[config.mk]
export PLATFORM = asap7
export DESIGN_NAME = branch_target_execute
export DESIGN_NICKNAME = d
export VERILOG_FILES = /design/src/rtl/branch_pkg.sv /design/src/rtl/branch_cond_eval.sv /design/src/rtl/branch_target_execute.sv
export SDC_FILE = /design/constraint.sdc
export NUM_CORES = 1
export LEC_CHECK = 0
export ABC_AREA = 1
export ABC_CLOCK_PERIOD_IN_PS = 375
export BUFFER_PORTS_ARGS = -buffer_cell BUFx3_ASAP7_75t_R
export CAP_MARGIN = 15
export CORE_MARGIN = 1
export CORE_UTILIZATION = 40
export CORNER = TC
export DETAILED_ROUTE_END_ITERATION = 16
export PLACE_DENSITY_LB_ADDON = 0.1
export SYNTH_ARGS = -nofsm -noshare
export SYNTH_HDL_FRONTEND = slang
export SYNTH_HIERARCHICAL = 1
export SYNTH_MINIMUM_KEEP_SIZE = 0
export SYNTH_SLANG_ARGS = --single-unit
export TNS_END_PERCENT = 10
[constraint.sdc]
# times in ps, capacitances in fF
create_clock -name i_clk -period 375 [get_ports i_clk]
set_clock_uncertainty 20 [all_clocks]
set_input_delay 75 -clock i_clk [delete_from_list [all_inputs] [get_ports i_clk]]
set_output_delay 75 -clock i_clk [all_outputs]
set_load 1 [all_outputs]
[src/rtl/branch_pkg.sv]
// Shared definitions for the execute-stage branch unit: branch condition
// codes, FSM state encoding and squash counter width.
package branch_pkg;

  // Branch condition codes; 3'd7 is reserved and behaves as BR_NONE.
  localparam logic [2:0] BR_NONE = 3'd0;
  localparam logic [2:0] BR_BEQ  = 3'd1;
  localparam logic [2:0] BR_BNE  = 3'd2;
  localparam logic [2:0] BR_BLEZ = 3'd3;
  localparam logic [2:0] BR_BGTZ = 3'd4;
  localparam logic [2:0] BR_BLTZ = 3'd5;
  localparam logic [2:0] BR_BGEZ = 3'd6;
  localparam logic [2:0] BR_RSVD = 3'd7;

  // Squash counter holds 0..7 younger instructions.
  localparam int SQ_CNT_W = 3;

  typedef enum logic [1:0] {
    ST_IDLE     = 2'd0,
    ST_REDIRECT = 2'd1,
    ST_SQUASH   = 2'd2
  } br_state_e;

  // True for a real conditional branch (not NONE, not reserved).
  function automatic logic is_branch(input logic [2:0] op);
    return (op != BR_NONE) && (op != BR_RSVD);
  endfunction

endpackage

[src/rtl/branch_cond_eval.sv]
// Combinational branch condition evaluator. Kept standalone so the
// decode-stage early-branch path can reuse the same op decoding.
module branch_cond_eval
  import branch_pkg::*;
#(
  parameter int len = 32
) (
  input  logic [2:0]     op,
  input  logic [len-1:0] rs,
  input  logic [len-1:0] rt,
  output logic           taken
);

  logic rs_neg;
  logic rs_zero;

  assign rs_neg  = rs[len-1];
  assign rs_zero = (rs == '0);

  // Signed compares against zero reduce to sign bit and zero detect.
  always_comb begin
    taken = 1'b0;
    case (op)
      BR_BEQ:  taken = (rs == rt);
      BR_BNE:  taken = (rs != rt);
      BR_BLEZ: taken = rs_neg | rs_zero;
      BR_BGTZ: taken = ~rs_neg & ~rs_zero;
      BR_BLTZ: taken = rs_neg;
      BR_BGEZ: taken = ~rs_neg;
      default: taken = 1'b0;
    endcase
  end

endmodule

[src/rtl/branch_target_execute.sv]
// Execute-stage branch unit: computes the branch target, resolves the
// condition, registers the result, pulses a redirect to fetch on a taken
// branch and then squashes squash_cycles younger instructions.
// Optional feature macro: BRANCH_STATS_EN adds branch / taken counters.
module branch_target_execute
  import branch_pkg::*;
#(
  parameter int len           = 32,
  parameter int shift         = 2,
  parameter int squash_cycles = 1
) (
  input  logic           i_clk,
  input  logic           i_rst_n,
  input  logic           i_valid,
  input  logic           i_stall,
  input  logic           i_flush,
  input  logic [2:0]     i_branch_op,
  input  logic [len-1:0] i_pc,
  input  logic [len-1:0] i_imm,
  input  logic [len-1:0] i_rs_data,
  input  logic [len-1:0] i_rt_data,
  output logic           o_valid,
  output logic [len-1:0] o_target,
  output logic           o_taken,
  output logic           o_redirect,
  output logic           o_squash
`ifdef BRANCH_STATS_EN
  ,
  output logic [len-1:0] o_br_count,
  output logic [len-1:0] o_taken_count
`endif
);

  localparam logic [SQ_CNT_W-1:0] SQ_LOAD = SQ_CNT_W'(squash_cycles);

  logic [len-1:0]      imm_sh;
  logic [len-1:0]      target;
  logic                cond_taken;
  br_state_e           state;
  logic [SQ_CNT_W-1:0] sq_cnt;

  // Word-aligned offset; carry out of the add is dropped so wrap is legal.
  assign imm_sh = i_imm << shift;
  assign target = i_pc + imm_sh;

  branch_cond_eval #(.len(len)) u_cond (
    .op    (i_branch_op),
    .rs    (i_rs_data),
    .rt    (i_rt_data),
    .taken (cond_taken)
  );

  // Resolve / redirect / squash sequencer with registered outputs.
  // Flush beats stall beats normal operation; stall freezes everything,
  // which also stretches o_redirect until fetch sees an unstalled cycle.
  always_ff @(posedge i_clk or negedge i_rst_n) begin
    if (!i_rst_n) begin
      state      <= ST_IDLE;
      sq_cnt     <= '0;
      o_valid    <= 1'b0;
      o_target   <= '0;
      o_taken    <= 1'b0;
      o_redirect <= 1'b0;
      o_squash   <= 1'b0;
    end else if (i_flush) begin
      state      <= ST_IDLE;
      sq_cnt     <= '0;
      o_valid    <= 1'b0;
      o_taken    <= 1'b0;
      o_redirect <= 1'b0;
      o_squash   <= 1'b0;
    end else if (!i_stall) begin
      case (state)
        ST_IDLE: begin
          o_valid    <= i_valid;
          o_redirect <= i_valid & cond_taken;
          if (i_valid) begin
            o_target <= target;
            o_taken  <= cond_taken;
            if (cond_taken) state <= ST_REDIRECT;
          end
        end
        // Anything arriving here is wrong-path and is dropped.
        ST_REDIRECT: begin
          o_valid    <= 1'b0;
          o_redirect <= 1'b0;
          if (squash_cycles > 0) begin
            state    <= ST_SQUASH;
            o_squash <= 1'b1;
            sq_cnt   <= SQ_LOAD;
          end else begin
            state <= ST_IDLE;
          end
        end
        ST_SQUASH: begin
          o_valid <= 1'b0;
          if (sq_cnt <= SQ_CNT_W'(1)) begin
            state    <= ST_IDLE;
            o_squash <= 1'b0;
            sq_cnt   <= '0;
          end else begin
            sq_cnt <= sq_cnt - 1'b1;
          end
        end
        default: begin
          state      <= ST_IDLE;
          sq_cnt     <= '0;
          o_valid    <= 1'b0;
          o_redirect <= 1'b0;
          o_squash   <= 1'b0;
        end
      endcase
    end
  end

`ifdef BRANCH_STATS_EN
  logic accept;

  // Only instructions actually resolved in IDLE are counted.
  assign accept = (state == ST_IDLE) && i_valid && !i_stall && !i_flush;

  // Free-running wrap counters; flush does not touch them.
  always_ff @(posedge i_clk or negedge i_rst_n) begin
    if (!i_rst_n) begin
      o_br_count    <= '0;
      o_taken_count <= '0;
    end else if (accept) begin
      if (is_branch(i_branch_op)) o_br_count    <= o_br_count + 1'b1;
      if (cond_taken)             o_taken_count <= o_taken_count + 1'b1;
    end
  end
`endif

endmodule

### After elaboration in Yosys (flattened, before gate mapping)

Index checks and enable logic that the tools add are counted.
W data, S select, Z words.

| cells by class | value |
|---|---|
| $add $sub $neg | 2 |
| $mul | 0 |
| divide/modulo/power cells | 0 |
| $lt $le $gt $ge | 1 |
| eq/ne operators | 16 |
| shift-type cells | 0 |
| muxes and demuxes | 25 |
| bitwise logic cells | 7 |
| reductions and logical operators | 10 |

Operators with widths:

| kind | count |
|---|---|
| $add A32 B32 Y32 | 1 |
| $eq A32 B32 Y1 | 1 |
| $logic_not A32 Y1 | 1 |
| $ne A32 B32 Y1 | 1 |
| $mux W1 | 12 |
| $mux W2 | 5 |
| $eq A3 B3 Y1 const B | 3 |
| $mux W3 | 3 |
| $ne A3 B3 Y1 const B | 3 |
| $pmux W3 S3 | 1 |
| $reduce_and A4 Y1 | 2 |
| $eq A3 B2 Y1 const B | 2 |
| $pmux W1 S6 | 1 |
| $pmux W2 S3 | 1 |
| $reduce_and A3 Y1 | 2 |
| $ne A2 B2 Y1 const B | 2 |
| $not A1 Y1 | 4 |
| $reduce_and A2 Y1 | 2 |
| $reduce_bool A2 Y1 | 2 |
| $eq A3 B1 Y1 const B | 1 |
| $le A3 B1 Y1 const B | 1 |
| $pmux W1 S3 | 1 |
| $sub A3 B1 Y3 const B | 1 |
| $and A1 B1 Y1 | 2 |
| 6 further kinds | 6 |

| storage, ports and cells | value |
|---|---|
| bits in registers | 41 |
| latch bits | 0 |
| RAM bits | 0 |
| bits in read-only memories | 0 |
| input bits | 136 |
| output and inout port bits | 36 |
| word-level logic and storage cells | 68 |
| memories | 0 |

### Logic depth before layout (Yosys ltp)

Gate-level depths: netlist of the first run.

| depth | value |
|---|---|
| depth in word-level cells | 9 |
| depth in mapped cells | 12 |
| mapped depth without buffers | 12 |

### Modules after synthesis

The synthesis of the first run kept the hierarchy.

By module, submodules not included:

| module | times used | cells an instance | area each (um^2) |
|---|---|---|---|
| branch_target_execute | 1 | 635 | 74.620 |
| branch_cond_eval | 1 | 112 | 13.049 |

### Worst setup path before layout of the first run

No wires, ideal clock.

| timing path | value |
|---|---|
| path kind | input to register |
| from | input port i_imm[0] |
| to | register o_target[18] |
| setup time | 18.8 ps |
| data arrival time | 301.5 ps |
| slack | 34.8 ps |
| stages on the path | 9 |
| cells stage by stage | NAND2x1 > INVx1 > FAx1 > INVx1 > AOI21x1 > OAI21x1 > AO21x1 > XOR2x2 > AO21x2 |

| between the ends | value |
|---|---|
| word-level cells in the longest chain between the ends | 1 |

RTL lines:

| element | line | source |
|---|---|---|
| start, declared | branch_target_execute.sv:19 | `input logic [len-1:0] i_imm,` |
| $add A32 B32 Y32 | branch_target_execute.sv:44 | `assign target = i_pc + imm_sh;` |
| end signal, assigned | branch_target_execute.sv:78 | `o_target <= target;` |
| end, declared | branch_target_execute.sv:23 | `output logic [len-1:0] o_target,` |

Every way passes these cells.
A chain may end at the register's enable or synchronous reset.

### Final worst setup path of the first run

| timing path | value |
|---|---|
| from | register state[0] |
| to | register o_target[4] |

| between the ends | value |
|---|---|
| word-level cells in the longest chain between the ends | 2 |

RTL lines:

| element | line | source |
|---|---|---|
| start, declared | branch_target_execute.sv:39 | `br_state_e state;` |
| start signal, assigned | branch_target_execute.sv:58 | `state <= ST_IDLE;` |
| start signal, assigned | branch_target_execute.sv:66 | `state <= ST_IDLE;` |
| start signal, assigned | branch_target_execute.sv:80 | `if (cond_taken) state <= ST_REDIRECT;` |
| $logic_not A2 Y1 | branch_target_execute.sv:73 | `case (state)` |
| $reduce_and A4 Y1 (no source line) | n/a |  |

Every way passes these cells.

==> results by group, run 1 <==
Floorplan
  • Overall die area: 282.4 um2
  • Initial Utilization: 40.79%
  • Die Wd: 16.80 um
  • Io pins: 172
  • Number of core rows: 54
  • Core Region: 214.9 um2
  • Die H: 16.80 um

Global routing
  • Vias in the first global route: 6229
  • GR Util All Layers: 8.082%
  • Global-route wire length before repair: 2958 um
  • Largest net degree at the start of global routing: 42
  • Overflow after GRT: 0

Synthesis
  • Post-Synthesis Cells: 747
  • Prevailing post-synth register cell: DFFASRHQNx1
  • YS warnings: 33
  • Cell taking the most area after synthesis: DFFASRHQNx1
  • Syn Area/Cell: 0.1174 um2
  • Synth top cells by count: NOR2x1 (126), INVx1 (108), NAND2x1 (97)
  • #FFs+latches synth: 41
  • Synth top area share: 17.73%
  • Most common cell in the synthesized netlist: NOR2x1
  • Syn Std Cell Area: 87.67 um2
  • Ys async rst share: 100.0%
  • Synth area leaders: DFFASRHQNx1 (18%), NOR2x1 (13%), NAND2x1 (9.7%)
  • Post-synth cell types: 33
  • Sequential element share of the synthesized area: 17.73%

STA
  • RSZ-0062 raised after global routing: false
  • Final-report hold violation count: 0
  • Crit share post-route: 78.51%
  • Setup tns final: 0 ps
  • FMAX: 3.397 GHz
  • Setup ws final: 80.58 ps
  • Final worst path period need: 294.4 ps
  • Worst-Margin Slew: 132.0 ps
  • Final setup violation count: 0
  • Final Max Slew Viols: 0
  • Relative slew margins: 58.75%

Routing
  • M3 WL: 821 um
  • Routed Antenna Nets: 0
  • DR pass1 iterations: 4
  • Via/cell ratio: 5.907
  • M4 wire len: 154 um
  • Wl on M2: 757 um
  • Vias: 6321
  • Final wirelength: 1846 um
  • Drt first-iter violations: 59
  • DRC: 0
  • Avg WL per Cell: 1.725 um

Critical path
  • Setup crit start kind: flip-flop
  • Worst Reg2Reg Path Length in Cells: 5
  • Type of the worst setup path: flip-flop to flip-flop
  • Critical-path cell list: AND3x1 > AND3x1 > BUFx6f > OA21x2 > AO22x1
  • CP max stage cell: DFFASRHQNx1
  • Crit path top cell by count: AND3x1
  • Critical Path Sink Type: flip-flop
  • Critical path data arrival time: 315 ps
  • Crit Path Max Fanout: 36
  • CP required: 395 ps
  • Largest stage delay, worst path: 69 ps

Power and ir drop
  • Pwr per Cell Area: 5718 nW/um2
  • LEAKAGE: 76.52 nW
  • Worst VDD drop: 0.001826 V

Clocking
  • Number of buffers created by CTS: 5
  • Root buf cell: BUFx4
  • Clk buf depth: 2
  • CTS Sinks: 41
  • Post_cts resized: 0
  • CTS tree: done
  • Clock Pin Slew Worst Setup and Hold Paths: 24 ps
  • CTS hold repair buffers: 0
  • H-tree levels: 2
  • Later-pin clock latency in the skew report: 56 ps
  • Setup bufs post-CTS: 0

Place
  • Setup Slack @ Placement: 17.80 ps
  • HPWL Detailed: 1684 um
  • IO Port Bufs: 169
  • Gpl congestion: 0.5721

Layout
  • Proportion of layout cells with a drive suffix above 1: 33.37%
  • Syn-to-layout area delta: 23.32%
  • Layout Nets: 1099
  • Number of diodes: 0

Flow run
  • Max-cap violations: 0

Outcome
  • Status: complete, no violations

Worst hold path
  • Worst hold path type: input pin to async pin
==> power by group <==
part	leakage [nW]	internal (mW)	total (mW)	switching, mW
sequential	6.76	0.144	0.162	0.0185
clock	0.938	0.0344	0.0778	0.0434
combinational	68.8	0.184	0.378	0.194
==> registers in the layout, indices dropped and copies added (netlist names) <==
register and count:
o_squash 1, o_target 32, o_taken 1, o_redirect 1, o_valid 1, sq_cnt 3, state 2
==> placed cells by master (no fill, tap or decap), types with 7 or more instances in the layout <==
cell,instances
NAND2x2,21
TIEHIx1,41
NAND2x1,97
NOR3x1,8
XOR2x1,35
BUFx3,174
AOI21x1,56
INVx1,108
NOR2x2,14
NOR2x1,126
AO21x1,41
OA21x2,7
OAI21x1,64
XOR2x2,45
AND2x2,9
DFFASRHQNx1,41
XNOR2x2,26
AND3x1,9
==> area by class of cell <==
type	count	area [um2]
Clock inverter	1	0.08748
Tie cell	41	1.793
Sequential cell	41	15.54
Clock buffer	6	0.6853
Fill cell	1330	106.8
Timing Repair Buffer	175	15.37
Tap cell	108	3.149
Inverter	114	5.088
Multi-Input combinational cell	584	66.40
==> kinds of logic after synthesis <==
group | after synthesis | synth area share (%)
simple gates | 299 | 33.16
other cells | 1 | 0.04989
compound gates | 177 | 22.17
flops | 41 | 17.73
fa+ha+maj | 1 | 0.2328
buf+inv | 121 | 6.486
xor+xnor | 107 | 20.17
==> worst paths after layout <==
path	from	to	slack [ps]
hold / removal	i_rst_n	o_target[5]	11
setup reg to reg	state[0]	o_target[4]	81
max in group asynchronous	i_rst_n	o_redirect	290
hold reg to reg	o_target[2]	o_target[2]	36
min in group i_clk	i_pc[0]	o_target[0]	27
setup / recovery	state[0]	o_target[4]	81
==> per-stage QoR <==
step | util [%] | total power, mW | hold slack (ps) | instance area [um2] | instances
final | 50.30 | 0.6181 | 11.02 | 108.1 | 1070
after global routing | 50.30 | 0.6472 | 12.59 | 108.1 | 1070
after CTS | 50.30 | 0.6252 | 14.26 | 108.1 | 1070
after detailed placement | 49.94 | 0.5477 | 37.45 | 107.3 | 1063
after global placement | 49.94 | 0.5469 | 36.14 | 107.3 | 1063
after floorplan | - | 0.4210 | 33.84 | 89.42 | 787
==> critical path: cells and delay by family (launching register included) <==
family                 cells  cell delay, ps
DFF                        1              69
buffers and inverters      1              43
AOI/OAI and AO/OA          2              53
and+or+nand+nor            2              86
==> routing by layer <==
metal	share of wire, %	global-route usage, %	up-vias
M1	-	-	2662
M2	41	19.06	3278
M3	44	15.00	282
M4	8.3	2.865	99
M5	6.1	2.751	0
M6	0	0	0
M7	0	0	-
Note: power is estimated with default switching activity, not from simulation.
==> run 2, diff against run 1 <==
--- a/config.mk
+++ b/config.mk
@@ -5,8 +5,8 @@
 export SDC_FILE = /design/constraint.sdc
 export NUM_CORES = 1
 export LEC_CHECK = 0
-export ABC_AREA = 1
-export ABC_CLOCK_PERIOD_IN_PS = 375
+export ABC_AREA = 0
+export ABC_CLOCK_PERIOD_IN_PS = 270
 export BUFFER_PORTS_ARGS = -buffer_cell BUFx3_ASAP7_75t_R
 export CAP_MARGIN = 15
 export CORE_MARGIN = 1
==> constraint.sdc (replaced) <==
# times in ps, capacitances in fF
create_clock -name i_clk -period 270 [get_ports i_clk]
set_clock_uncertainty 20 [all_clocks]
set_input_delay 54 -clock i_clk [delete_from_list [all_inputs] [get_ports i_clk]]
set_output_delay 54 -clock i_clk [all_outputs]
set_load 1 [all_outputs]
==> results by group, run 2 <==
Floorplan
  • Initial Utilization: 40.58%
  • Number of core rows: 48
  • Io pins: 172
  • Overall die area: 227.4 um2
  • Die H: 15.08 um
  • Die Wd: 15.08 um
  • Core Region: 168.7 um2

Critical path
  • R2r endpoint: o_target[18]
  • Setup crit start kind: input pin
  • CP max stage cell: OR5x1
  • Type of the worst setup path: input pin to flip-flop
  • CP required: 291 ps
  • Critical-path cell list: BUFx3 > XOR2x2 > OR4x1 > OR4x1 > OR4x1 > NAND3x1 > AND4x2 > NAND2x1 > OR5x1 > NAND2x1
  • RR Startpoint: state[0]
  • Critical Path Sink Type: flip-flop
  • Largest stage delay, worst path: 47 ps
  • Reg-to-reg slack, setup: -5 ps
  • Crit Path Max Fanout: 2
  • Crit path top cell by count: OR4x1
  • CP top delay family: simple AND/OR/NAND/NOR gates
  • Worst Reg2Reg Path Length in Cells: 7
  • CP bufs+invs: 1
  • Critical path data arrival time: 342 ps

Place
  • HPWL Detailed: 1658 um
  • IO Port Bufs: 169
  • Gpl congestion: 0.5822
  • Cell Area, Placed: 98.82 um2

Clocking
  • CTS Sinks: 41
  • Number of buffers created by CTS: 5
  • Setup bufs post-CTS: 0
  • H-tree levels: 2
  • Later-pin clock latency in the skew report: 60 ps
  • Root buf cell: BUFx4
  • Clk buf depth: 2
  • CTS tree: done
  • Clock Pin Slew Worst Setup and Hold Paths: 28 ps

Routing
  • DRC: 0
  • Vias: 6414
  • Drt first-iter violations: 187
  • Routed Antenna Nets: 0
  • Via/cell ratio: 6.619
  • Final wirelength: 1914 um
  • Avg WL per Cell: 1.975 um
  • DR pass1 iterations: 4

Synthesis
  • Synth area leaders: DFFASRHQNx1 (23%), XOR2x2 (16%), AO21x1 (7.5%)
  • Post-synth cell types: 41
  • Synth top cells by count: XOR2x2 (69), AO21x1 (59), AND2x2 (58)
  • Syn Area/Cell: 0.1286 um2
  • Ys async rst share: 100.0%
  • #FFs+latches synth: 41
  • Cell taking the most area after synthesis: DFFASRHQNx1
  • YS warnings: 33
  • Sequential element share of the synthesized area: 22.71%
  • Most common cell in the synthesized netlist: XOR2x2
  • Syn Std Cell Area: 68.44 um2
  • Prevailing post-synth register cell: DFFASRHQNx1
  • Post-Synthesis Cells: 532
  • Synth top area share: 22.71%

STA
  • Setup ws final: -50.40 ps
  • Relative slew margins: 57.62%
  • Worst-Margin Slew: 135.6 ps
  • Final worst path period need: 320.4 ps
  • Final setup violation count: 23
  • Final Max Slew Viols: 0
  • Crit share post-route: 118.7%
  • FMAX: 3.121 GHz
  • Final-report hold violation count: 0
  • RSZ-0062 raised after global routing: true

Power and ir drop
  • Pwr per Cell Area: 8191 nW/um2
  • Worst VDD drop: 0.002686 V
  • LEAKAGE: 86.00 nW

Layout
  • Syn-to-layout area delta: 48.04%
  • Layout Nets: 1009
  • Largest Register: o_target
  • Largest registers: o_target x32, sq_cnt x3, state x2
  • Number of diodes: 0
  • Fillers: 956
  • Most common cell after layout, fill and taps aside: BUFx3
  • Max reg flops: 32
  • Util after Layout: 60.07%
  • Proportion of layout cells with a drive suffix above 1: 62.08%
  • Most frequent cells in the layout: BUFx3 (287), XOR2x2 (69), AO21x1 (58)
  • Design area: 101.3 um2

Outcome
  • Status: finished with violations
  • Failing checks: negative setup slack

Global routing
  • Global-route wire length before repair: 3056 um
  • Largest net degree at the start of global routing: 42
  • Overflow after GRT: 0
  • GR Util All Layers: 10.36%
  • Vias in the first global route: 6411

Flow run
  • Max-cap violations: 0

Worst hold path
  • Worst hold path type: input pin to async pin
[run 2: cells by family after synthesis]
group | share of synthesized area (%)
xor+xnor | 17.85
flops | 22.71
simple gates | 24.99
fa+ha+maj | 4.708
other cells | 0.06391
buf+inv | 4.644
compound gates | 25.03
[run 2: how the worst max path moves through the flow]
stage	start	to	slack (ps)	cells past startpoint
after global routing	i_rs_data[3]	o_redirect	-53	10
final	i_rs_data[21]	o_redirect	-50	10
after detailed placement	i_rs_data[31]	o_redirect	-117	10
after global placement	i_rs_data[31]	o_redirect	-113	10
after CTS	i_rs_data[3]	o_redirect	-45	10
after floorplan	i_rt_data[19]	o_redirect	-87	9
[run 2: stage by stage]
| stage | setup slack (ps) | setup TNS [ps] | instances | power (mW) | hold WS [ps] |
|---|---|---|---|---|---|
| 2_1_floorplan | -87.20 | -1333 | 572 | 0.5012 | 12.84 |
| 3_3_place_gp | -112.7 | -2043 | 959 | 0.7113 | 37.11 |
| 3_5_place_dp | -116.8 | -2098 | 959 | 0.7160 | 37.93 |
| 4_1_cts | -45.24 | -262.1 | 969 | 0.8327 | 0.07053 |
| 5_1_grt | -52.94 | -373.3 | 969 | 0.8635 | 0.02225 |
| 6_report | -50.40 | -308.0 | 969 | 0.8299 | 2.601 |
[run 2: layout make-up]
cell class	instances	area [um2]	area share, %
Timing Repair Buffer	306	27.94	27.57
Sequential cell	41	15.54	15.34
Clock buffer	5	0.5103	0.5037
Tap cell	96	2.799	2.763
Tie cell	41	1.793	1.770
Clock inverter	3	0.5103	0.5037
Inverter	50	2.202	2.173
Multi-Input combinational cell	427	50.02	49.37
[run 2: layer usage]
metal  vias up  GRT usage (%)  wire length [um]
M6           0              0                 0
M4         101          2.819               181
M1        2552              -                 -
M7           -              0                 0
M5           0          3.768               111
M3         422          21.42               920
M2        3339          22.31               700
[run 2: repair_timing]
action | CTS | global route
hold buffers | 2 | 0
endpoints found under the setup margin | 24 | 24
pin swaps | 28 | 6
endpoints found under the hold margin | 42 | 0
gates resized for setup | 25 | 8
[run 2: where the power goes]
group | total [mW] | leakage [nW] | internal (mW) | switching [mW]
clock network | 0.113 | 0.969 | 0.0407 | 0.0727
logic | 0.496 | 77.8 | 0.299 | 0.197
registers | 0.220 | 7.23 | 0.205 | 0.0150
total | 0.830 | 86.0 | 0.545 | 0.285
